The PDK used here is ASAP7 with modified .lib files: the timing, capacitance and power values were changed, while the .lef, .gds and wire RC files are unchanged. All results below are for the modified .lib, and differ from what the original PDK gives.

## src/rtl/lmsm_expander.sv

```systemverilog
// lmsm_expander: passes ordinary instructions through a one-entry output register and
// expands LM/SM into LW/SW micro-ops. Define LMSM_BASE_WB_EN to add the base post-increment ADI.
module lmsm_expander #(
   parameter int ADDR_STRIDE = 2
) (
   input  logic        clk,
   input  logic        rst_n,
   input  logic        flush,
   input  logic        in_valid,
   input  logic [15:0] in_inst,
   output logic        in_ready,
   output logic        out_valid,
   output logic [15:0] out_inst,
   input  logic        out_ready,
   output logic        out_last,
   output logic        busy,
   output logic [1:0]  dbg_state
);

   // Handshake: a word transfers on a rising edge where valid && ready; a producer holding
   // valid keeps its payload stable until that edge, and ready never depends on valid.
   typedef enum logic [1:0] {
      S_IDLE   = 2'd0,
      S_EXPAND = 2'd1,
      S_WB     = 2'd2
   } state_t;

   localparam logic [3:0] OP_LW  = 4'b0100;
   localparam logic [3:0] OP_SW  = 4'b0101;
   localparam logic [5:0] STRIDE = 6'(ADDR_STRIDE);

   state_t      state_q, state_d;
   logic [2:0]  ra_q, ra_d;
   logic        is_sm_q, is_sm_d;
   logic        ra_in_mask_q, ra_in_mask_d;
   logic [7:0]  orig_mask_q, orig_mask_d;
   logic [7:0]  pend_mask_q, pend_mask_d;
   logic        out_valid_q, out_valid_d;
   logic [15:0] out_inst_q, out_inst_d;
   logic        out_last_q, out_last_d;

   logic        slot_free;
   logic        accept;
   logic        in_is_mult;
   logic [7:0]  in_mask;
   logic [7:0]  ra_bit;
   logic [7:0]  cand;
   logic [2:0]  sel_idx;
   logic [7:0]  sel_bit;
   logic [7:0]  pend_after;
   logic        last_op;
   logic [5:0]  below_cnt;
   logic [15:0] micro_op;
   logic        wb_pending;

   assign slot_free  = !out_valid_q || out_ready;
   assign in_ready   = (state_q == S_IDLE) && slot_free && !flush;
   assign accept     = in_valid && in_ready;
   assign in_is_mult = (in_inst[15:13] == 3'b011);
   assign in_mask    = in_inst[7:0];
   assign ra_bit     = 8'b1 << ra_q;

   // LM keeps its base register for last so the address base survives the other loads.
   always_comb begin
      cand = pend_mask_q;
      if (!is_sm_q && ra_in_mask_q && ((pend_mask_q & ~ra_bit) != 8'd0)) begin
         cand = pend_mask_q & ~ra_bit;
      end
      sel_idx = 3'd0;
      for (int j = 7; j >= 0; j--) begin
         if (cand[j]) sel_idx = 3'(j);
      end
      below_cnt = 6'd0;
      for (int j = 0; j < 8; j++) begin
         if (j < int'(sel_idx)) below_cnt = below_cnt + 6'(orig_mask_q[j]);
      end
   end

   assign sel_bit    = 8'b1 << sel_idx;
   assign pend_after = pend_mask_q & ~sel_bit;
   assign last_op    = (pend_after == 8'd0);
   assign micro_op   = {(is_sm_q ? OP_SW : OP_LW), sel_idx, ra_q, below_cnt * STRIDE};

`ifdef LMSM_BASE_WB_EN
   logic [5:0]  total_cnt;
   logic [15:0] wb_op;

   always_comb begin
      total_cnt = 6'd0;
      for (int j = 0; j < 8; j++) begin
         total_cnt = total_cnt + 6'(orig_mask_q[j]);
      end
   end

   // A loaded base register overrides any post-increment.
   assign wb_pending = !(!is_sm_q && ra_in_mask_q);
   assign wb_op      = {4'b0000, ra_q, ra_q, total_cnt * STRIDE};
`else
   assign wb_pending = 1'b0;
`endif

   always_ff @(posedge clk or negedge rst_n) begin
      if (!rst_n) state_q <= S_IDLE;
      else        state_q <= state_d;
   end

   always_comb begin
      state_d = state_q;
      if (flush) begin
         state_d = S_IDLE;
      end else begin
         case (state_q)
            S_IDLE: begin
               if (accept && in_is_mult && (in_mask != 8'd0)) state_d = S_EXPAND;
            end
            S_EXPAND: begin
               if (slot_free && last_op) state_d = wb_pending ? S_WB : S_IDLE;
            end
`ifdef LMSM_BASE_WB_EN
            S_WB: begin
               if (slot_free) state_d = S_IDLE;
            end
`endif
            default: state_d = S_IDLE;
         endcase
      end
   end

   always_comb begin
      out_valid_d  = out_valid_q;
      out_inst_d   = out_inst_q;
      out_last_d   = out_last_q;
      ra_d         = ra_q;
      is_sm_d      = is_sm_q;
      ra_in_mask_d = ra_in_mask_q;
      orig_mask_d  = orig_mask_q;
      pend_mask_d  = pend_mask_q;
      if (flush) begin
         out_valid_d = 1'b0;
         pend_mask_d = 8'd0;
      end else begin
         if (out_valid_q && out_ready) out_valid_d = 1'b0;
         case (state_q)
            S_IDLE: begin
               if (accept) begin
                  if (!in_is_mult) begin
                     out_valid_d = 1'b1;
                     out_inst_d  = in_inst;
                     out_last_d  = 1'b1;
                  end else if (in_mask != 8'd0) begin
                     ra_d         = in_inst[11:9];
                     is_sm_d      = in_inst[12];
                     ra_in_mask_d = !in_inst[12] && in_mask[in_inst[11:9]];
                     orig_mask_d  = in_mask;
                     pend_mask_d  = in_mask;
                  end
               end
            end
            S_EXPAND: begin
               if (slot_free) begin
                  out_valid_d = 1'b1;
                  out_inst_d  = micro_op;
                  out_last_d  = last_op && !wb_pending;
                  pend_mask_d = pend_after;
               end
            end
`ifdef LMSM_BASE_WB_EN
            S_WB: begin
               if (slot_free) begin
                  out_valid_d = 1'b1;
                  out_inst_d  = wb_op;
                  out_last_d  = 1'b1;
               end
            end
`endif
            default: ;
         endcase
      end
   end

   always_ff @(posedge clk or negedge rst_n) begin
      if (!rst_n) begin
         out_valid_q  <= 1'b0;
         out_inst_q   <= 16'h0000;
         out_last_q   <= 1'b0;
         ra_q         <= 3'd0;
         is_sm_q      <= 1'b0;
         ra_in_mask_q <= 1'b0;
         orig_mask_q  <= 8'd0;
         pend_mask_q  <= 8'd0;
      end else begin
         out_valid_q  <= out_valid_d;
         out_inst_q   <= out_inst_d;
         out_last_q   <= out_last_d;
         ra_q         <= ra_d;
         is_sm_q      <= is_sm_d;
         ra_in_mask_q <= ra_in_mask_d;
         orig_mask_q  <= orig_mask_d;
         pend_mask_q  <= pend_mask_d;
      end
   end

   assign out_valid = out_valid_q;
   assign out_inst  = out_inst_q;
   assign out_last  = out_last_q;
   assign busy      = (state_q != S_IDLE);
   assign dbg_state = state_q;

endmodule

```

## config.mk

```make
export PLATFORM = asap7
export DESIGN_NAME = lmsm_expander
export DESIGN_NICKNAME = d
export VERILOG_FILES = /design/src/rtl/lmsm_expander.sv
export SDC_FILE = /design/constraint.sdc
export NUM_CORES = 1
export LEC_CHECK = 0
export BC_NLDM_LIB_FILES = /design/modified/asap7sc7p5t_AO_RVT_FF_nldm_211120.lib /design/modified/asap7sc7p5t_INVBUF_RVT_FF_nldm_220122.lib /design/modified/asap7sc7p5t_OA_RVT_FF_nldm_211120.lib /design/modified/asap7sc7p5t_SIMPLE_RVT_FF_nldm_211120.lib /design/modified/asap7sc7p5t_SEQ_RVT_FF_nldm_220123.lib
export BUFFER_PORTS_ARGS = -buffer_cell BUFx4_ASAP7_75t_R
export CORE_ASPECT_RATIO = 1.5
export CORE_MARGIN = 0.5
export CORE_UTILIZATION = 65
export CORNER = BC
export CTS_BUF_LIST = BUFx8_ASAP7_75t_R
export CTS_CLUSTER_SIZE = 14
export DETAILED_ROUTE_END_ITERATION = 8
export HOLD_SLACK_MARGIN = 6.0
export PLACE_DENSITY = 0.89
export SKIP_LAST_GASP = 1
export SLEW_MARGIN = 20
export SYNTH_ARGS = -nofsm -noshare
export SYNTH_HDL_FRONTEND = slang
export SYNTH_SLANG_ARGS = --single-unit
```

## constraint.sdc

```tcl
# times in ps, capacitances in fF
create_clock -name clk -period 1030 [get_ports clk]
set_clock_uncertainty 10 [all_clocks]
set_input_delay 103 -clock clk [delete_from_list [all_inputs] [get_ports clk]]
set_output_delay 103 -clock clk [all_outputs]
set_load 0.5 [all_outputs]
```

## asap7_excerpts/config.mk

```make
# From asap7/config.mk (excerpt)
# The design's config.mk overrides what is set with ?=.
export DONT_USE_CELLS          = *x1p*_ASAP7* *xp*_ASAP7*
export DONT_USE_CELLS          += SDF* ICG*
export PLACE_DENSITY ?= 0.60
export MIN_ROUTING_LAYER       ?= M2
export MIN_CLK_ROUTING_LAYER   ?= M4
export MAX_ROUTING_LAYER       ?= M7
```

## asap7_excerpts/tech.lef

```lef
# From asap7/lef/asap7_tech_1x_201209.lef (excerpt)
LAYER M1
  TYPE ROUTING ;
  DIRECTION VERTICAL ;
  PITCH 0.036 ;
  WIDTH 0.018 ;
END M1
LAYER M2
  TYPE ROUTING ;
  DIRECTION HORIZONTAL ;
  WIDTH 0.018 ;
  PITCH 0.045 0.036 ;
END M2
LAYER M3
  TYPE ROUTING ;
  DIRECTION VERTICAL ;
  PITCH 0.036 ;
  WIDTH 0.018 ;
END M3
LAYER M4
  TYPE ROUTING ;
  DIRECTION HORIZONTAL ;
  PITCH 0.048 ;
  WIDTH 0.024 ;
END M4
LAYER M5
  TYPE ROUTING ;
  DIRECTION VERTICAL ;
  PITCH 0.048 ;
  WIDTH 0.024 ;
END M5
LAYER M6
  TYPE ROUTING ;
  DIRECTION HORIZONTAL ;
  PITCH 0.064 ;
  WIDTH 0.032 ;
END M6
LAYER M7
  TYPE ROUTING ;
  DIRECTION VERTICAL ;
  PITCH 0.064 ;
  WIDTH 0.032 ;
  TYPE ROUTING ;
  DIRECTION VERTICAL ;
END M7
# From asap7/lef/asap7sc7p5t_28_R_1x_220121a.lef (excerpt)
SITE asap7sc7p5t
  CLASS CORE ;
  SIZE 0.054 BY 0.270 ;
END asap7sc7p5t
```

## asap7_excerpts/setRC.tcl

```tcl
# From asap7/setRC.tcl (excerpt)
# Resistance in kohm and capacitance in fF, per um of wire. Final timing uses extracted values instead.
set_layer_rc -layer M2 -resistance 4.62311E-02 -capacitance 1.84542E-01
set_layer_rc -layer M3 -resistance 3.63251E-02 -capacitance 1.53955E-01
set_layer_rc -layer M4 -resistance 2.03083E-02 -capacitance 1.89434E-01
set_layer_rc -layer M5 -resistance 1.93005E-02 -capacitance 1.71593E-01
set_layer_rc -layer M6 -resistance 1.18619E-02 -capacitance 1.76146E-01
set_layer_rc -layer M7 -resistance 1.25311E-02 -capacitance 1.47030E-01
set_wire_rc -signal -resistance 3.23151E-02 -capacitance 1.73323E-01
set_wire_rc -clock -resistance 5.13971E-02 -capacitance 1.44549E-01
```

## asap7_excerpts/modified/cells.lib

```liberty
/* modified .lib (not the original values) */
/* Excerpt of the modified library that the flow read. It holds, for a selection of cell families,
   the type with the most instances after synthesis (run 1). Some cells of the worst setup path
   after layout (run 1) are included. Some of that path's arcs have their delay table, with only the
   index points near the path's slews and loads. Of an arc's conditions, only those that set its
   delay on the path are kept. The other tables are samples, cut to their first index points. Units
   and nominal conditions, the same in each file, are given once. Everything else is left out. */
/* /design/modified/asap7sc7p5t_AO_RVT_FF_nldm_211120.lib (modified) */
library (asap7sc7p5t_AO_RVT_FF_nldm_211120) {
  delay_model : table_lookup;
  capacitive_load_unit (1,ff);
  leakage_power_unit : "1pW";
  time_unit : "1ps";
  voltage_unit : "1V";
  nom_voltage : 0.77;
  lu_table_template (delay_template_7x7_x1) {
    variable_1 : input_net_transition;
    variable_2 : total_output_net_capacitance;
  }
  power_lut_template (power_template_7x7_x1) {
    variable_1 : input_transition_time;
    variable_2 : total_output_net_capacitance;
  }
  cell (AO21x1_ASAP7_75t_R) {
    area : 0.08748;
    leakage_power () {
      value : 115.641;
    }
    pin (Y) {
      direction : output;
      function : "(A1 * A2) + (B)";
      internal_power () {
        related_pin : "B";
        when : "(!A1 * !A2)";
        rise_power (power_template_7x7_x1) {
          index_1 ("5, 10");
          index_2 ("0.72, 1.44");
          values ( \
            "0.226705, 0.23737", \
            "0.215819, 0.224595" \
          );
        }
      }
    }
    pin (A1) {
      direction : input;
      capacitance : 0.731609;
    }
    pin (A2) {
      direction : input;
      capacitance : 0.748324;
    }
    pin (B) {
      direction : input;
      capacitance : 0.748666;
    }
  }
  cell (AO21x2_ASAP7_75t_R) {
    area : 0.10206;
    pin (Y) {
      direction : output;
      function : "(A1 * A2) + (B)";
      timing () {
        related_pin : "A2";
        timing_sense : positive_unate;
        timing_type : combinational;
        cell_rise (delay_template_7x7_x1) {
          index_1 ("5, 10");
          index_2 ("1.44, 2.88");
          values ( \
            "18.3856, 21.4768", \
            "20.2224, 23.2647" \
          );
        }
      }
    }
    pin (A1) {
      direction : input;
      capacitance : 0.731169;
    }
    pin (A2) {
      direction : input;
      capacitance : 0.749958;
    }
    pin (B) {
      direction : input;
      capacitance : 0.750257;
    }
  }
}
/* /design/modified/asap7sc7p5t_INVBUF_RVT_FF_nldm_220122.lib (modified) */
library (asap7sc7p5t_INVBUF_RVT_FF_nldm_211120) {
  lu_table_template (delay_template_7x7_x1) {
    variable_1 : input_net_transition;
    variable_2 : total_output_net_capacitance;
  }
  cell (BUFx2_ASAP7_75t_R) {
    area : 0.0729;
    leakage_power () {
      value : 109.593;
    }
    pin (Y) {
      direction : output;
      function : "A";
      timing () {
        related_pin : "A";
        timing_sense : positive_unate;
        timing_type : combinational;
        cell_rise (delay_template_7x7_x1) {
          index_1 ("5, 10, 20");
          index_2 ("1.44, 2.88, 5.76");
          values ( \
            "22.8427, 26.9595, 34.2595", \
            "25.5875, 29.6938, 36.9982", \
            "30.4517, 34.5324, 41.8183" \
          );
        }
      }
    }
    pin (A) {
      direction : input;
      capacitance : 0.657828;
    }
  }
  cell (INVx1_ASAP7_75t_R) {
    area : 0.04374;
    leakage_power () {
      value : 65.8847;
    }
    pin (Y) {
      direction : output;
      function : "!A";
      timing () {
        related_pin : "A";
        timing_sense : negative_unate;
        timing_type : combinational;
        cell_fall (delay_template_7x7_x1) {
          index_1 ("80, 160");
          index_2 ("1.44, 2.88, 5.76");
          values ( \
            "25.9443, 37.713, 55.9342", \
            "32.3497, 48.1408, 71.9746" \
          );
        }
      }
    }
    pin (A) {
      direction : input;
      capacitance : 0.847808;
    }
  }
}
/* /design/modified/asap7sc7p5t_OA_RVT_FF_nldm_211120.lib (modified) */
library (asap7sc7p5t_OA_RVT_FF_nldm_211120) {
  lu_table_template (delay_template_7x7_x1) {
    variable_1 : input_net_transition;
    variable_2 : total_output_net_capacitance;
  }
  cell (OA21x2_ASAP7_75t_R) {
    area : 0.10206;
    leakage_power () {
      value : 313.741;
    }
    pin (Y) {
      direction : output;
      function : "(A1 * B) + (A2 * B)";
      timing () {
        related_pin : "A2";
        timing_sense : positive_unate;
        timing_type : combinational;
        cell_rise (delay_template_7x7_x1) {
          index_1 ("10, 20, 40");
          index_2 ("1.44, 2.88, 5.76");
          values ( \
            "22.5659, 26.019, 31.9569", \
            "26.2736, 29.7176, 35.6582", \
            "31.3461, 34.8801, 40.9137" \
          );
        }
      }
    }
    pin (A1) {
      direction : input;
      capacitance : 0.748212;
    }
    pin (A2) {
      direction : input;
      capacitance : 0.784673;
    }
    pin (B) {
      direction : input;
      capacitance : 0.769948;
    }
  }
}
/* /design/modified/asap7sc7p5t_SIMPLE_RVT_FF_nldm_211120.lib (modified) */
library (asap7sc7p5t_SIMPLE_RVT_FF_nldm_250407) {
  lu_table_template (delay_template_7x7) {
    variable_1 : input_net_transition;
    variable_2 : total_output_net_capacitance;
  }
  power_lut_template (power_template_7x7) {
    variable_1 : input_transition_time;
    variable_2 : total_output_net_capacitance;
  }
  cell (AND2x2_ASAP7_75t_R) {
    area : 0.08748;
    cell_leakage_power : 155.362;
    leakage_power () {
      value : 155.362;
    }
    pin (Y) {
      direction : output;
      function : "(A * B)";
    }
    pin (A) {
      direction : input;
      capacitance : 0.537251;
    }
    pin (B) {
      direction : input;
      capacitance : 0.54816;
    }
  }
  cell (AND3x1_ASAP7_75t_R) {
    area : 0.08748;
    pin (Y) {
      direction : output;
      function : "(A * B * C)";
      timing () {
        related_pin : "B";
        timing_sense : positive_unate;
        timing_type : combinational;
        cell_fall (delay_template_7x7) {
          index_1 ("80, 160, 320");
          index_2 ("0.72, 1.44, 2.88");
          values ( \
            "25.2239, 27.5417, 31.4815", \
            "32.3354, 34.928, 39.0997", \
            "41.9899, 44.9884, 49.6149" \
          );
        }
      }
    }
    pin (A) {
      direction : input;
      capacitance : 0.620656;
    }
    pin (B) {
      direction : input;
      capacitance : 0.581825;
    }
    pin (C) {
      direction : input;
      capacitance : 0.613146;
    }
  }
  cell (FAx1_ASAP7_75t_R) {
    area : 0.20412;
    cell_leakage_power : 235.597;
    leakage_power () {
      value : 235.597;
    }
    pin (CON) {
      direction : output;
      function : "(!A * !B) + (!A * !CI) + (!B * !CI)";
    }
    pin (SN) {
      direction : output;
      function : "(A * B * !CI) + (A * !B * CI) + (!A * B * CI) + (!A * !B * !CI)";
      timing () {
        related_pin : "A";
        timing_sense : positive_unate;
        timing_type : combinational;
        when : "(B * !CI)";
        cell_fall (delay_template_7x7) {
          index_1 ("10, 20");
          index_2 ("0.72, 1.44, 2.88");
          values ( \
            "26.5388, 35.08, 51.9585", \
            "28.7085, 37.3359, 54.2725" \
          );
        }
      }
    }
    pin (A) {
      direction : input;
      capacitance : 2.18631;
    }
    pin (B) {
      direction : input;
      capacitance : 2.39892;
    }
    pin (CI) {
      direction : input;
      capacitance : 1.76688;
    }
  }
  cell (NAND2x1_ASAP7_75t_R) {
    area : 0.08748;
    cell_leakage_power : 162.111;
    leakage_power () {
      value : 162.111;
    }
    pin (Y) {
      direction : output;
      function : "(!A) + (!B)";
      timing () {
        related_pin : "A";
        timing_sense : negative_unate;
        timing_type : combinational;
        cell_rise (delay_template_7x7) {
          index_1 ("20, 40");
          index_2 ("0.72, 1.44, 2.88");
          values ( \
            "16.7202, 19.9796, 25.519", \
            "22.4298, 26.6187, 33.8364" \
          );
        }
      }
      internal_power () {
        related_pin : "B";
        rise_power (power_template_7x7) {
          index_1 ("5, 10");
          index_2 ("0.72, 1.44");
          values ( \
            "0.292661, 0.319973", \
            "0.266924, 0.29062" \
          );
        }
      }
    }
    pin (A) {
      direction : input;
      capacitance : 1.21925;
    }
    pin (B) {
      direction : input;
      capacitance : 1.22102;
    }
  }
  cell (NOR2x1_ASAP7_75t_R) {
    area : 0.08748;
    cell_leakage_power : 100.462;
    leakage_power () {
      value : 100.462;
    }
    pin (Y) {
      direction : output;
      function : "(!A * !B)";
      timing () {
        related_pin : "A";
        timing_sense : negative_unate;
        timing_type : combinational;
        cell_rise (delay_template_7x7) {
          index_1 ("5, 10, 20");
          index_2 ("0.72, 1.44");
          values ( \
            "10.9144, 13.9532", \
            "12.8749, 16.0107", \
            "15.4006, 19.1393" \
          );
        }
      }
    }
    pin (A) {
      direction : input;
      capacitance : 1.59058;
    }
    pin (B) {
      direction : input;
      capacitance : 1.61212;
    }
  }
  cell (OR2x2_ASAP7_75t_R) {
    area : 0.08748;
    pin (Y) {
      direction : output;
      function : "(A) + (B)";
      timing () {
        related_pin : "B";
        timing_sense : positive_unate;
        timing_type : combinational;
        cell_fall (delay_template_7x7) {
          index_1 ("10, 20, 40");
          index_2 ("1.44, 2.88, 5.76, 11.52");
          values ( \
            "25.5106, 29.0409, 34.9443, 45.3384", \
            "29.8727, 33.3832, 39.3002, 49.7151", \
            "36.5124, 40.1509, 46.1765, 56.7386" \
          );
        }
      }
    }
    pin (A) {
      direction : input;
      capacitance : 0.746355;
    }
    pin (B) {
      direction : input;
      capacitance : 0.743655;
    }
  }
  cell (OR3x1_ASAP7_75t_R) {
    area : 0.08748;
    cell_leakage_power : 177.648;
    leakage_power () {
      value : 177.648;
    }
    pin (Y) {
      direction : output;
      function : "(A) + (B) + (C)";
    }
    pin (A) {
      direction : input;
      capacitance : 0.849804;
    }
    pin (B) {
      direction : input;
      capacitance : 0.797143;
    }
    pin (C) {
      direction : input;
      capacitance : 0.840148;
    }
  }
  cell (TIEHIx1_ASAP7_75t_R) {
    area : 0.04374;
    cell_leakage_power : 1.72104;
    leakage_power () {
      value : 1.72104;
    }
    pin (H) {
      direction : output;
      function : "1";
    }
  }
  cell (XOR2x2_ASAP7_75t_R) {
    area : 0.16038;
    cell_leakage_power : 198.727;
    leakage_power () {
      value : 198.727;
    }
    pin (Y) {
      direction : output;
      function : "(A * !B) + (!A * B)";
      timing () {
        related_pin : "B";
        timing_sense : non_unate;
        timing_type : combinational;
        cell_rise (delay_template_7x7) {
          index_1 ("20, 40");
          index_2 ("1.44, 2.88");
          values ( \
            "34.3063, 37.4806", \
            "39.6651, 42.8253" \
          );
        }
      }
    }
    pin (A) {
      direction : input;
      capacitance : 1.04562;
    }
    pin (B) {
      direction : input;
      capacitance : 1.13583;
    }
  }
}
/* /design/modified/asap7sc7p5t_SEQ_RVT_FF_nldm_220123.lib (modified) */
library (asap7sc7p5t_SEQ_RVT_FF_nldm_220123) {
  lu_table_template (delay_template_7x7) {
    variable_1 : input_net_transition;
    variable_2 : total_output_net_capacitance;
  }
  power_lut_template (passive_power_template_7x1) {
    variable_1 : input_transition_time;
  }
  cell (DFFASRHQNx1_ASAP7_75t_R) {
    area : 0.37908;
    leakage_power () {
      value : 341.301;
    }
    pin (QN) {
      direction : output;
      function : "IQN";
      timing () {
        related_pin : "CLK";
        timing_sense : non_unate;
        timing_type : rising_edge;
        cell_rise (delay_template_7x7) {
          index_1 ("5, 10, 20");
          index_2 ("11.52, 23.04, 46.08");
          values ( \
            "114.465, 163.103, 258.657", \
            "116.935, 165.469, 261.397", \
            "121.208, 169.743, 265.691" \
          );
        }
      }
    }
    pin (CLK) {
      direction : input;
      capacitance : 0.513215;
      internal_power () {
        when : "(!D * !RESETN * !SETN * !QN)";
        rise_power (passive_power_template_7x1) {
          index_1 ("5, 10, 20");
          values ( \
            "0.40809, 0.402185, 0.396466" \
          );
        }
      }
    }
    pin (D) {
      direction : input;
      capacitance : 0.635898;
    }
    pin (RESETN) {
      direction : input;
      capacitance : 0.818967;
    }
    pin (SETN) {
      direction : input;
      capacitance : 1.18775;
    }
    ff (IQN,IQNN) {
      clear : "!SETN";
      clocked_on : "CLK";
      next_state : "!D";
      preset : "!RESETN";
    }
  }
}
```

Results with the modified .lib:
* The excerpt's cells in the synthesized netlist (run 1)
** Instances and area
- AO21x1 :: count 42, total area 3.674 sq um
- DFFASRHQNx1 :: count 39, total area 14.784 sq um
- INVx1 :: count 39, total area 1.706 sq um
- NAND2x1 :: count 29, total area 2.537 sq um
- OA21x2 :: count 18, total area 1.837 sq um
- AND2x2 :: count 18, total area 1.575 sq um
- BUFx2 :: count 17, total area 1.239 sq um
- NOR2x1 :: count 16, total area 1.400 sq um
- AND3x1 :: count 14, total area 1.225 sq um
- OR3x1 :: count 10, total area 0.875 sq um
- OR2x2 :: count 8, total area 0.700 sq um
- XOR2x2 :: count 3, total area 0.481 sq um
- FAx1 :: count 1, total area 0.204 sq um
- AO21x2 :: count 1, total area 0.102 sq um
- TIEHIx1 :: count 1, total area 0.044 sq um
- other types (28) :: count 94, total area 11.970 sq um
- total :: count 350, total area 44.352 sq um

* Cell delays on the worst setup path of the routed design (run 1)
Loads are pin plus wire capacitance. Wire resistance can move a delay away from a plain table lookup.
** Launch
- Kind :: register to register
- Clock arrival at the launching flip-flop :: 67.4 ps
** Arc by arc
- DFFASRHQNx1 :: timing arc CLK -> QN, transitions rise -> rise, input wire delay 0.0 ps, input transition 19.3 ps, output load 13.35 fF, arc delay 128.2 ps, arrival at the output 195.6 ps
- INVx1 :: timing arc A -> Y, transitions rise -> fall, input wire delay 0.6 ps, input transition 141.7 ps, output load 4.98 fF, arc delay 62.1 ps, arrival at the output 258.2 ps
- AND3x1 :: timing arc B -> Y, transitions fall -> fall, input wire delay 0.2 ps, input transition 86.8 ps, output load 0.91 fF, arc delay 26.4 ps, arrival at the output 284.8 ps
- OA33x2 :: timing arc B2 -> Y, transitions fall -> fall, input wire delay 0.1 ps, input transition 10.6 ps, output load 7.83 fF, arc delay 51.7 ps, arrival at the output 336.6 ps
- NAND2x2 :: timing arc A -> Y, transitions fall -> rise, input wire delay 1.1 ps, input transition 40.4 ps, output load 6.98 fF, arc delay 36.2 ps, arrival at the output 373.9 ps
- AOI22x1 :: timing arc B1 -> Y, transitions rise -> fall, input wire delay 1.0 ps, input transition 44.2 ps, output load 3.92 fF, arc delay 24.8 ps, arrival at the output 399.6 ps
- OR3x1 :: timing arc C -> Y, transitions fall -> fall, input wire delay 0.4 ps, input transition 52.9 ps, output load 2.54 fF, arc delay 46.3 ps, arrival at the output 446.3 ps
- OR2x2 :: timing arc B -> Y, transitions fall -> fall, input wire delay 0.2 ps, input transition 26.8 ps, output load 3.94 fF, arc delay 37.6 ps, arrival at the output 484.1 ps
- NAND2x1 :: timing arc A -> Y, transitions fall -> rise, input wire delay 0.6 ps, input transition 21.9 ps, output load 2.27 fF, arc delay 23.8 ps, arrival at the output 508.6 ps
- OA21x2 :: timing arc A2 -> Y, transitions rise -> rise, input wire delay 0.1 ps, input transition 28.6 ps, output load 1.50 fF, arc delay 28.6 ps, arrival at the output 537.3 ps
- OAI22x1 :: timing arc B1 -> Y, transitions rise -> fall, input wire delay 0.1 ps, input transition 12.4 ps, output load 0.91 fF, arc delay 12.6 ps, arrival at the output 550.0 ps
- AO21x1 :: timing arc B -> Y, transitions fall -> fall, input wire delay 0.1 ps, input transition 31.5 ps, output load 2.23 fF, arc delay 29.7 ps, arrival at the output 579.7 ps
- FAx1 :: timing arc A -> SN, transitions fall -> fall, input wire delay 0.1 ps, input transition 20.0 ps, output load 2.16 fF, arc delay 45.4 ps, arrival at the output 625.3 ps
- OR3x1 :: timing arc B -> Y, transitions fall -> fall, input wire delay 0.2 ps, input transition 43.9 ps, output load 2.84 fF, arc delay 48.1 ps, arrival at the output 673.6 ps
- XOR2x2 :: timing arc B -> Y, transitions fall -> rise, input wire delay 0.2 ps, input transition 28.8 ps, output load 0.84 fF, arc delay 35.3 ps, arrival at the output 709.1 ps
- AO21x2 :: timing arc A2 -> Y, transitions rise -> rise, input wire delay 0.1 ps, input transition 9.0 ps, output load 0.80 fF, arc delay 18.5 ps, arrival at the output 727.6 ps
** At the end point
- Arrival :: 727.7 ps
- Data required time :: 1069.0 ps
- Setup slack :: 341.3 ps

Results with the modified .lib:
==> results.txt, run 1 <==
Largest delay contributor family on the critical path: simple AND/OR/NAND/NOR gates. For this run, the register share of the synthesized area comes to 33.3%. After global routing the overflow that remains totals 0.

The number of buffers and inverters on the critical path was 1; the total via count after detailed routing was 3462. Global routing used 13.8% of the available tracks across all layers. The logs give 41.0% for the worst-case headroom to the max-slew limit and 350 for the synthesized netlist cell count. In this run the worst setup path terminates at out_inst[2]. The cell taking the most area after synthesis is DFFASRHQNx1.

The routed via count divided by cell count came out at 7.14. The worst register-to-register path ends at out_inst[2]. The wire-length estimate of the detail-placed layout is 707 um.

The share of Yosys cell area claimed by the top area cell type was 33.3%. The run gives 0 as the number of pins exceeding their max-slew limit in the final report. The logs give 5 for the number of buffers created by CTS and 50.9 um^2 for the final standard cell area without fillers.

The tools report the wire length of the first global-routing pass as 1.50 mm. STA puts the critical path data arrival time at 728 ps. The final hold violation count is 0, and the register clock-pin slew on the reported worst setup and hold paths is 19 ps.

Summing the areas of all and, or, nand and nor instances in the mapped netlist gives 24.3% of the synthesized area. The run gives 50.0 um^2 as the placement-stage cell area. For the worst flop-to-flop path, the logic depth is 15. In this run the critical register-to-register path is launched from ra_q[2]. The xor and xnor area share after synthesis was 1.81%; the max-capacitance violation count was 0.

Leakage power figure: 48.5 nW. Traced cell by cell, the critical path runs through INVx1 -> AND3x1 -> OA33x2 -> NAND2x2 -> AOI22x1 -> OR3x1 -> OR2x2 -> NAND2x1 -> OA21x2 -> OAI22x1 -> AO21x1 -> FAx1 -> OR3x1 -> XOR2x2 -> AO21x2. The number of warnings issued by yosys is 1, and the global placer's final weighted congestion is 0.545. The tools report the clock net sink count as 39. The initial standard-cell utilization of the core is 66.3%. The die is 7.74 um wide. The fraction of the cycle the final worst path needs was 66.9%. Counting flops and latches in the post-synthesis netlist gives 39. The largest driver fanout on the critical path works out to 15. After synthesis, the largest family of logic cells by area is compound AO/OA/AOI/OAI gates. On the critical path, the stage with the largest delay is an instance of DFFASRHQNx1. The total die area was 86.1 um^2; the actual transition at the worst max-transition pin was 189 ps. Shortest period the worst path allows: 689 ps. In this run the clock root is driven by a BUFx8. The count of H-tree levels built during CTS is 2. The tools report the buffer depth of the longest clock path as 2.

Counting distinct cell types in the post-synthesis netlist gives 43. Setup repair after global routing left no endpoint under its margin. The worst register-to-register path has a setup slack of 341 ps. In this run the number of cells on the critical path is 15. The post-placement setup slack was 354 ps. For the number of global-route vias before repair, the log shows 3316. TritonCTS built the clock tree. DRC violation count after routing: 0. Cells with a size suffix above 1 make up 29.2% of the layout.

The tools report the site row count as 37. Based on the critical path, the design can be clocked at up to 1450 MHz. The aggregate negative setup slack was 0 ps. The area growth from synthesis to layout is 14.9%. Power spread over the standard cell area amounts to 5260 nW/um^2. The cell area after synthesis came out at 44.4 um^2. The post-detailed-route count of antenna-violating nets came out at 0.

For the wire length after detailed routing, the log shows 910 um. Measured along the y axis, the die boundary spans 11.1 um. The category of the critical setup timing path was flip-flop to flip-flop. At the later pin of the worst-skew pair, clock insertion delay measures 68 ps. For the layout filler cell count, the log shows 337.

The worst setup path is captured at a flip-flop. Buffers inserted to repair hold after CTS numbered 0. The first detailed-routing pass ran for 3 iterations. The worst setup path startpoint was ra_q[2].

The worst path meets setup with 341 ps of slack. Startpoint type of the worst setup path: a flip-flop. Total I/O pin count: 43. In this run the worst hold path is classified as input pin to async pin.

The flow ran to the end, and the final reports show no timing, DRC or antenna violations. The net count reported at finish came out at 434. Sorting the synthesized cells by area gives the leading types as DFFASRHQNx1, AO21x1, NAND2x1. The logs give 0 for the total of cells resized after clock tree synthesis and 0 for the count of buffers added by post-CTS timing repair for setup. The mean instance size in the synthesized netlist works out to 0.127 um^2.

Leaving out fill and tap cells, the most frequent cells in the layout are AO21x1, BUFx4, INVx1, DFFASRHQNx1, TIEHIx1. The tools report the final hold slack as 44.0 ps. Leaving out fill and tap cells, the most frequent cell in the layout is AO21x1.

The largest single stage delay on the critical path is 128 ps. The cell that appears most often on the critical path is OR3x1. The detailed router finished its first iteration with 75 violations. Largest net degree at the start of global routing: 40. STA puts the critical path data required time at 1069 ps.

In this run the tool buffered the top-level ports with 41 buffer cells. Setup violations remaining at the end of the flow were counted as 0. The average wire per cell in the routed design was 1.88 um; the count of antenna diodes in the layout was 0. Across the VDD grid, the largest voltage drop is 0.00128 V. Summing the areas of all compound-gate instances in the mapped netlist gives 30.3% of the synthesized area. After Yosys synthesis, full adders, half adders and majority gates account for 0.460% of the synthesized area. The placeable core region is 66.9 um^2.
==> worst register-to-register path: stages, from the launching register on <==
cell	delay, ps
DFFASRHQNx1	128
INVx1	63
AND3x1	27
OA33x2	52
NAND2x2	37
AOI22x1	26
OR3x1	47
OR2x2	38
NAND2x1	24
OA21x2	29
OAI22x1	13
AO21x1	30
FAx1	46
OR3x1	48
XOR2x2	35
AO21x2	19
==> layout make-up <==
cell class / count / area (um^2) / area share (%)
clock inverter: 1 / 0.0437 / 0.0859
tie: 40 / 1.75 / 3.43
multi-input combinational: 243 / 25.2 / 49.5
sequential: 39 / 14.8 / 29.0
clock buffer: 5 / 0.875 / 1.72
timing repair buffer: 42 / 4.27 / 8.39
tap: 74 / 2.16 / 4.24
inverter: 41 / 1.82 / 3.58
==> where the power goes <==
part           switching, mW  leakage, nW  total, mW  internal [mW]
registers             0.0187         8.04     0.0952         0.0766
clock network         0.0186        0.992     0.0540         0.0354
logic                 0.0471         39.5      0.119         0.0716
total                 0.0844         48.5      0.268          0.184
==> cell usage after synthesis <==
master,count
OR2x2,8
OA21x2,18
OA211x2,13
INVx2,2
AO21x2,1
OA33x2,1
OA22x2,3
AO32x1,5
TIELOx1,1
AND2x2,18
XNOR2x2,2
BUFx3,1
BUFx4,1
OR5x1,1
AND3x1,14
OR3x2,1
OR4x1,3
AO21x1,42
INVx1,39
OR3x1,10
AOI221x1,1
OAI21x1,2
FAx1,1
AOI211x1,1
AOI21x1,17
NAND2x2,1
NOR3x1,4
AOI22x1,3
OA31x2,1
XOR2x2,3
BUFx6f,5
AO22x1,5
AND4x1,9
BUFx2,17
TIEHIx1,1
BUFx12f,1
AO221x1,1
AND5x1,2
DFFASRHQNx1,39
AO31x2,1
NOR2x1,16
OAI22x1,6
NAND2x1,29
==> cells by family after synthesis <==
kind of cell | count (synthesis)
adders and majority gates | 1
buffers and inverters | 66
DFF | 39
and+or+nand+nor | 116
AOI/OAI and AO/OA | 121
xor gates and xnor gates | 5
other | 2
==> worst min-delay path by stage <==
stage	to	slack, ps	from
detailed placement	out_inst[1]	53	out_inst[1]
global placement	out_inst[8]	53	out_inst[8]
floorplan	out_inst[10]	51	out_inst[10]
CTS	out_inst[8]	44	rst_n
finish	out_inst[8]	44	rst_n
global route	out_inst[8]	43	rst_n
==> state kept, by name, indices dropped and copies added (netlist names) <==
name / flops
is_sm_q: 1
pend_mask_q: 8
out_inst: 16
dbg_state: 1
out_valid: 1
ra_in_mask_q: 1
out_last: 1
ra_q: 3
orig_mask_q: 7
==> stage by stage <==
| stage | std cells | util, % | power (mW) |
|---|---|---|---|
| 6_report | 485 | 76.2 | 0.268 |
| 5_1_grt | 485 | 76.2 | 0.275 |
| 4_1_cts | 485 | 76.2 | 0.268 |
| 3_5_place_dp | 479 | 74.8 | 0.215 |
| 3_3_place_gp | 479 | 74.8 | 0.213 |
| 2_1_floorplan | 388 | - | 0.195 |
==> metal layers <==
layer	global-route usage (%)	wire length, um
M6	0	0
M3	30.5	502
M2	29.8	282
M5	3.80	30
M4	2.97	95
M7	0	0
No activity file was read; power rests on OpenSTA's default activity.
==> inputs of run 2 (changes only) <==
--- a/config.mk
+++ b/config.mk
@@ -9,13 +9,13 @@
 export BUFFER_PORTS_ARGS = -buffer_cell BUFx4_ASAP7_75t_R
 export CORE_ASPECT_RATIO = 1.5
 export CORE_MARGIN = 0.5
-export CORE_UTILIZATION = 65
+export CORE_UTILIZATION = 54
 export CORNER = BC
 export CTS_BUF_LIST = BUFx8_ASAP7_75t_R
 export CTS_CLUSTER_SIZE = 14
 export DETAILED_ROUTE_END_ITERATION = 8
 export HOLD_SLACK_MARGIN = 6.0
-export PLACE_DENSITY = 0.89
+export PLACE_DENSITY = 0.79
 export SKIP_LAST_GASP = 1
 export SLEW_MARGIN = 20
 export SYNTH_ARGS = -nofsm -noshare
==> constraint.sdc (replaced) <==
# times in ps, capacitances in fF
create_clock -name clk -period 610 [get_ports clk]
set_clock_uncertainty 10 [all_clocks]
set_input_delay 61 -clock clk [delete_from_list [all_inputs] [get_ports clk]]
set_output_delay 61 -clock clk [all_outputs]
set_load 0.5 [all_outputs]
Results with the modified .lib:
==> run 2 against run 1 <==
The flow now finishes with violations (setup timing); power grew 82%; largest power group unchanged; largest cell class unchanged; worst setup slack lost 350 ps; via count grew 4.8%; clock power grew 79%.
==> results.txt, run 2 (synthesized netlist as in run 1, its figures left out) <==
The run finished, with violations left. The final reports fail on setup timing. Setup repair after global routing could not meet its margin everywhere. Placeable core region: 79.3 um^2 (+19%). The run gives 4 (+1) as the number of detailed-routing iterations run before antenna repair. The worst register-to-register path begins at ra_q[2].

Clock net sink count: 39 (unchanged). The maximum VDD drop was 0.00275 V (+110%); the routed length on M3 was 550 um (+9.6%). Global placer's final weighted congestion: 0.602 (+11%). The global-route usage over all layers came out at 12.5% (-1.3 points).

Grouping stages by cell kind, the critical path spends the most delay in compound AO/OA/AOI/OAI gates. The wire length of the first global-routing pass is 1.59 mm (+6.2%). In this run the clock root is driven by a BUFx8.

The slowest stage of the critical path belongs to the cell DFFASRHQNx1. The tools report the count of H-tree levels built during CTS as 2 (unchanged). The category of the critical setup timing path was flip-flop to flip-flop.

The share of power burned in registers came out at 30.9% (-4.6 points). The average wire per cell in the routed design is 1.87 um (-0.31%), and the switching portion of total power is 31.2% (-0.26 points). After detailed routing, no signal wire sits above M5. The total I/O pin count is 43 (unchanged).

In the layout the commonest cells are AO21x1, BUFx4, INVx1, DFFASRHQNx1, TIEHIx1. The fraction of power consumed by combinational cells is 49.3% (+5.0 points), and the number of buffers created by CTS is 5 (unchanged). The worst-case headroom to the max-slew limit was 59.0% (+18 points); the net count reported at finish was 467 (+7.6%). The largest net degree at the start of global routing is 40 (unchanged). The flip-flop count of the largest register, all copies and words added is 16 (unchanged).

The logs give 40 (+8.1%) for the site row count and 326 um (+16%) for the detailed-routing wirelength on M2. Total die area: 102 um^2 (+18%). The number of global-route vias before repair came out at 3370 (+1.6%).

The register clock-pin slew on the reported worst setup and hold paths was 21 ps (+2 ps); the buffer depth of the longest clock path was 2 (unchanged). For the wire length after detailed routing, the log shows 982 um (+7.9%). The number of I/O port buffers came out at 41 (unchanged). Design internal power: 0.336 mW (+83%). The fraction of the cycle the final worst path needs was 101% (+34 points).

The logic depth of the worst register-to-register path was 16 (+1). The cell depth of the worst min-delay path is 2. The vertical die dimension is 12.1 um (+8.8%). The number of pins exceeding their max-slew limit in the final report came out at 0 (unchanged). The tools report the sum of net half-perimeters after detailed placement as 767 um (+8.5%). The ratio of cells with drive above 1 in the final layout works out to 35.1% (+5.9 points). For the max-capacitance violation count, the log shows 0 (unchanged). The actual transition at the worst max-transition pin is 131 ps (-57.6 ps).

The logs give 654 ps (-74 ps) for the endpoint arrival time on the critical path and 1 (+1) for the number of setup violations in the final report. Relative to the synthesized area, the layout overhead comes to 22.6%. Switching component of the power: 0.153 mW (+81%).

The initial standard-cell utilization of the core was 55.9% (-10 points). The clock insertion delay at the later pin of the skew report came out at 69 ps (about the same). The total power consumption of the routed design is 0.489 mW (+82%).

The post-detailed-route count of antenna-violating nets is 0 (unchanged). The endpoint identified for the worst register-to-register timing path is out_inst[2]. The largest driver fanout on the critical path was 7 (-8). The routed via count divided by cell count is 6.91 (-3.2%), and the total length of routed M4 wires is 71 um (-25%). In this design, the critical path's most frequently occurring cell is BUFx3. The type of the most critical hold path is input pin to flip-flop. The number of buffers and inverters on the critical path was 2 (+1). The total via count after detailed routing was 3627 (+4.8%); the final worst-path setup slack was -3.97 ps (-345 ps). The maximum achievable frequency came out at 1630 MHz (+12%). The signal on the critical path passes through BUFx3 -> NOR2x1 -> AND3x1 -> OA22x2 -> NAND2x2 -> AOI22x1 -> BUFx3 -> AO31x2 -> XNOR2x2 -> OA21x2 -> OAI22x1 -> AO21x1 -> FAx1 -> OR3x1 -> XOR2x2 -> AO21x2. Most common cell after layout, fill and taps aside: AO21x1.

The DRC violation count after routing is 0 (unchanged). The floorplan die width was 8.40 um (+8.5%). For hold timing, the worst endpoint is out_inst[15]. Data required time of the critical path: 650 ps (-419 ps).

In this run the most critical hold path is launched from in_valid. The logs give 53.1 nW (+9.4%) for the leakage power figure and 0 (unchanged) for the total grt overflow. The power density of the placed cells works out to 8980 nW/um^2 (+71%). The run gives 0 (unchanged) as the count of antenna diodes in the layout. TritonCTS built the clock tree. STA classifies the critical path startpoint as a flip-flop.

For the DRC violation total after the first TritonRoute iteration, the log shows 89 (+19%). The final hold violation count is 0 (unchanged). STA classifies the critical path endpoint as a flip-flop. The worst-case register-to-register setup slack was -4 ps (-345 ps). The shortest period the worst path allows was 614 ps (-74.7 ps); the core utilization of the finished layout was 68.6% (-7.6 points). The tools report the clock share of power as 19.8% (-0.4 points).

The maximum single-stage delay on the critical path is 98 ps (-30 ps).
==> run 2: cell count changes in the layout (fill, tap and decap cells not counted) <==
cell     change
NAND2x1      -1
BUFx3       +28
INVx2        +1
BUFx2        +1
NAND2x2      +1
INVx4        +1
INVx1        -1
BUFx6f       +4
==> run 2: worst max path at each step <==
stage	startpoint	endpoint	slack (ps)	cells after the start
CTS	ra_q[2]	out_inst[2]	-3	16
finish	ra_q[2]	out_inst[2]	-4	16
detailed placement	ra_q[2]	out_inst[2]	-9	15
global route	ra_q[2]	out_inst[2]	-21	16
floorplan	ra_q[2]	out_inst[2]	14	16
global placement	ra_q[2]	out_inst[2]	1	15
==> run 2: power groups by stage <==
| stage | Clock, mW | Combinational (mW) | Sequential, mW |
|---|---|---|---|
| floorplan | 0 | 0.183 | 0.146 |
| CTS | 0.0977 | 0.238 | 0.151 |
| global placement | 0 | 0.228 | 0.153 |
| detailed placement | 0 | 0.230 | 0.154 |
| global route | 0.100 | 0.249 | 0.152 |
| finish | 0.0968 | 0.241 | 0.151 |
==> run 2: layout make-up <==
cell class / count / area (um^2)
clock buffer: 5 / 0.875
clock inverter: 2 / 0.146
fill: 440 / 24.9
inverter: 41 / 1.82
multi-input combinational: 243 / 25.3
sequential: 39 / 14.8
tap: 80 / 2.33
tie: 40 / 1.75
timing repair buffer: 75 / 7.38
==> run 2: metal layers <==
metal	GRT usage [%]	vias up
M1	-	1361
M2	26.9	1989
M3	27.5	240
M4	1.97	37
M5	4.05	0
M6	0	0
M7	0	-
==> run 2: worst reg2reg max path, stage by stage (launching register included) <==
cell         delay, ps
DFFASRHQNx1         98
BUFx3               49
NOR2x1              18
AND3x1              21
OA22x2              37
NAND2x2             26
AOI22x1             23
BUFx3               33
AO31x2              27
XNOR2x2             36
OA21x2              28
OAI22x1             13
AO21x1              28
FAx1                46
OR3x1               48
XOR2x2              36
AO21x2              18
==> run 2: what timing repair did <==
item	CTS	global route
pin swaps	9	13
gates resized for setup	1	0
setup buffers	6	2
setup endpoints to repair	2	3
hold buffers	1	0
hold endpoints to repair	39	0
==> run 2: metrics by stage <==
step	setup TNS, ps	cell area [um^2]	instances	hold WS (ps)	setup WS [ps]
final	-3.97	54.4	525	9.25	-3.97
after floorplan	0	46.0	388	24.3	14.1
after global placement	0	52.5	509	52.8	1.12
after CTS	-2.87	54.2	523	8.82	-2.87
after detailed placement	-12.0	52.5	509	53.7	-9.28
after global routing	-42.9	54.4	525	7.53	-21.2
==> inputs of run 3 (changes only) <==
--- a/config.mk
+++ b/config.mk
@@ -9,13 +9,13 @@
 export BUFFER_PORTS_ARGS = -buffer_cell BUFx4_ASAP7_75t_R
 export CORE_ASPECT_RATIO = 1.5
 export CORE_MARGIN = 0.5
-export CORE_UTILIZATION = 54
+export CORE_UTILIZATION = 60
 export CORNER = BC
 export CTS_BUF_LIST = BUFx8_ASAP7_75t_R
 export CTS_CLUSTER_SIZE = 14
 export DETAILED_ROUTE_END_ITERATION = 8
 export HOLD_SLACK_MARGIN = 6.0
-export PLACE_DENSITY = 0.79
+export PLACE_DENSITY = 0.83
 export SKIP_LAST_GASP = 1
 export SLEW_MARGIN = 20
 export SYNTH_ARGS = -nofsm -noshare
==> constraint.sdc (replaced) <==
# times in ps, capacitances in fF
create_clock -name clk -period 670 [get_ports clk]
set_clock_uncertainty 10 [all_clocks]
set_input_delay 67 -clock clk [delete_from_list [all_inputs] [get_ports clk]]
set_output_delay 67 -clock clk [all_outputs]
set_load 0.5 [all_outputs]
Results with the modified .lib:
==> run 3 against run 2 <==
The run now ends clean; flip-flop and latch count did not move; critical path depth fell by 1; via count fell by 3.7%; register-to-register slack improved by 16 ps; clock-buffer cell count did not move; first-iteration DRC count fell by 19%; sequential share of layout area rose by 1.1 points; maximum frequency fell by 6.7%; global-route usage rose by 0.39 points; combinational power fell by 16%; critical path type unchanged.
==> results.txt, run 3 (synthesized netlist as in run 1, its figures left out) <==
The leakage power figure was 50.3 nW (-5.2%); the total via count after detailed routing was 3492 (-3.7%). Sequential cell area: 14.8 um^2 (unchanged). The tightest min-delay check is of the input pin to flip-flop type. For the number of buffers created by CTS, the log shows 5 (unchanged).

The floorplan die width is 8.02 um (-4.5%). For the aggregate negative setup slack, the log shows 0 ps (+3.97 ps). The fraction of the cycle the final worst path needs is 98.2% (-2.5 points). For the global placer's final weighted congestion, the log shows 0.586 (-2.8%).

The tools report the placeable core region as 71.5 um^2 (-9.9%). The worst setup path is of the flip-flop to flip-flop kind. The maximum VDD drop came out at 0.00208 V (-24%). The cell that appears most often on the critical path is OR3x1. The maximum achievable frequency came out at 1520 MHz (-6.7%). The routed via count divided by cell count was 6.96 (+0.69%).

TritonCTS built the clock tree. The flip-flop count of the largest register, all copies and words added was 16 (unchanged). The run gives 0 (unchanged) as the post-detailed-route count of antenna-violating nets. The data required time of the critical path was 709 ps (+59 ps).

The wire length after detailed routing came out at 941 um (-4.2%). The tools report the total die area as 92.5 um^2 (-9.0%). The register clock-pin slew on the reported worst setup and hold paths was 19 ps (-2 ps); the maximum single-stage delay on the critical path was 109 ps (+11 ps). For the initial standard-cell utilization of the core, the log shows 62.1% (+6.1 points).

Setup repair after global routing left no endpoint under its margin. For the site row count, the log shows 38 (-5.0%). The tools report the DRC violation total after the first TritonRoute iteration as 72 (-19%). The run gives 0 (unchanged) as the number of pins exceeding their max-slew limit in the final report. Traced cell by cell, the critical path runs through BUFx3 -> AND4x1 -> OA33x2 -> NAND2x2 -> AOI22x1 -> OR3x1 -> OR2x2 -> NAND2x1 -> OA21x2 -> OAI22x1 -> AO21x1 -> FAx1 -> OR3x1 -> XOR2x2 -> AO21x2.

The vertical die dimension came out at 11.5 um (-4.7%). The library cell used most frequently in the layout, excluding fill and tap cells, is AO21x1. Actual transition at the worst max-transition pin: 183 ps (+52.3 ps).

The average wire per cell in the routed design was 1.87 um (+0.22%); the ratio of cells with drive above 1 in the final layout was 31.7% (-3.4 points). The shortest period the worst path allows works out to 658 ps (+43.8 ps). The tools report the global-route usage over all layers as 12.9% (+0.39 points). For the sum of net half-perimeters after detailed placement, the log shows 742 um (-3.3%). The net count reported at finish was 449 (-3.9%). For the total power consumption of the routed design, the log shows 0.424 mW (-13%). The tools report the layout filler cell count as 385 (-13%).

The run gives 0 (unchanged) as the final hold violation count. The count of antenna diodes in the layout is 0 (unchanged). The run gives 2 (unchanged) as the count of H-tree levels built during CTS. The power density of the placed cells came out at 8110 nW/um^2 (-9.7%).

From synthesis to final layout, the design area changed by 18.0%. The DRC violation count after routing is 0 (unchanged), and the number of setup violations in the final report is 0 (-1). Max-capacitance violation count: 0 (unchanged).

The final hold slack is 16.6 ps (+7.35 ps). In the layout the commonest cells are AO21x1, BUFx4, INVx1, DFFASRHQNx1, TIEHIx1. Largest driver fanout on the critical path: 8 (+1). On the critical path, the stage with the largest delay is an instance of DFFASRHQNx1.

The run gives 0 (unchanged) as the total grt overflow. The worst setup path is launched from a flip-flop. The endpoint arrival time on the critical path is 697 ps (+43 ps), and the number of I/O port buffers is 41 (unchanged). Critical path endpoint category: a flip-flop.

The clock insertion delay at the later pin of the skew report was 68 ps (about the same); the wire length of the first global-routing pass was 1.52 mm (-4.3%). Clock tree synthesis selected as its root buffer the cell BUFx8. The worst-case headroom to the max-slew limit was 42.7% (-16 points); the footprint of the multi-input gates was 25.2 um^2 (-0.23%). The number of global-route vias before repair was 3251 (-3.5%). Total I/O pin count: 43 (unchanged). The largest net degree at the start of global routing is 40 (unchanged). The run finished with clean final reports.

Clock net sink count: 39 (unchanged). The buffer depth of the longest clock path was 2 (unchanged). The logs give 0 (-1) for the total of cells resized after clock tree synthesis and 3 (-1) for the number of detailed-routing iterations run before antenna repair.
## run 3: changes by cell type in the layout (fill, tap and decap cells not counted)
| cell | previous run | this run |
|---|---|---|
| INVx1 | 39 | 40 |
| NAND2x2 | 2 | 1 |
| BUFx3 | 29 | 14 |
| INVx4 | 1 | 0 |
| BUFx6f | 4 | 1 |
| NAND2x1 | 28 | 29 |
| INVx2 | 3 | 2 |
## run 3: layer usage
metal | routed length, um | track usage (%)
M2 | 299 | 27.2
M3 | 517 | 28.6
M4 | 92 | 2.43
M5 | 31 | 4.17
M6 | 0 | 0
M7 | 0 | 0
## run 3: report_power, final
| group | internal, mW | switching [mW] |
|---|---|---|
| Combinational | 0.121 | 0.0818 |
| Clock | 0.0544 | 0.0281 |
| Sequential | 0.118 | 0.0219 |
## run 3: final timing paths
kind / endpoint / depth (start not counted) / start / slack [ps]
setup / recovery: out_inst[2] / 15 / ra_q[0] / 12
hold / removal: out_inst[15] / 2 / in_valid / 17
setup reg to reg: out_inst[2] / 15 / ra_q[0] / 12
hold reg to reg: out_inst[12] / 1 / out_inst[12] / 54
max in group asynchronous: out_inst[1] / 2 / rst_n / 588
min in group asynchronous: out_inst[7] / 2 / rst_n / 29
## run 3: stage by stage
stage / util (%) / instance area (um^2) / cells / setup WS [ps]
2_1_floorplan: - / 46.0 / 388 / 74.1
3_3_place_gp: 71.3 / 51.0 / 491 / 20.0
3_5_place_dp: 71.3 / 51.0 / 491 / 12.8
4_1_cts: 72.6 / 51.9 / 497 / 9.29
5_1_grt: 73.3 / 52.4 / 502 / 1.52
6_report: 73.3 / 52.4 / 502 / 12.2
## run 3: area by class of cell
class / instances / share of cell area (%)
inverter: 41 / 3.48
sequential: 39 / 28.2
timing repair buffer: 57 / 10.7
clock inverter: 1 / 0.0835
clock buffer: 5 / 1.67
tie: 40 / 3.34
multi-input combinational: 243 / 48.2
tap: 76 / 4.23
## run 3: worst max-delay path: cells and delay by family (launching register included)
family                     cells  cell delay (ps)
and+or+nand+nor                6              206
AOI/OAI and AO/OA              6              169
DFF                            1              109
buffers and inverters          1               59
adders and majority gates      1               45
xor gates and xnor gates       1               36
## run 3: timing repair
action	4_1_cts	5_1_grt
endpoints found under the setup margin	0	2
hold buffers	0	1
setup buffers	0	4
endpoints found under the hold margin	0	1
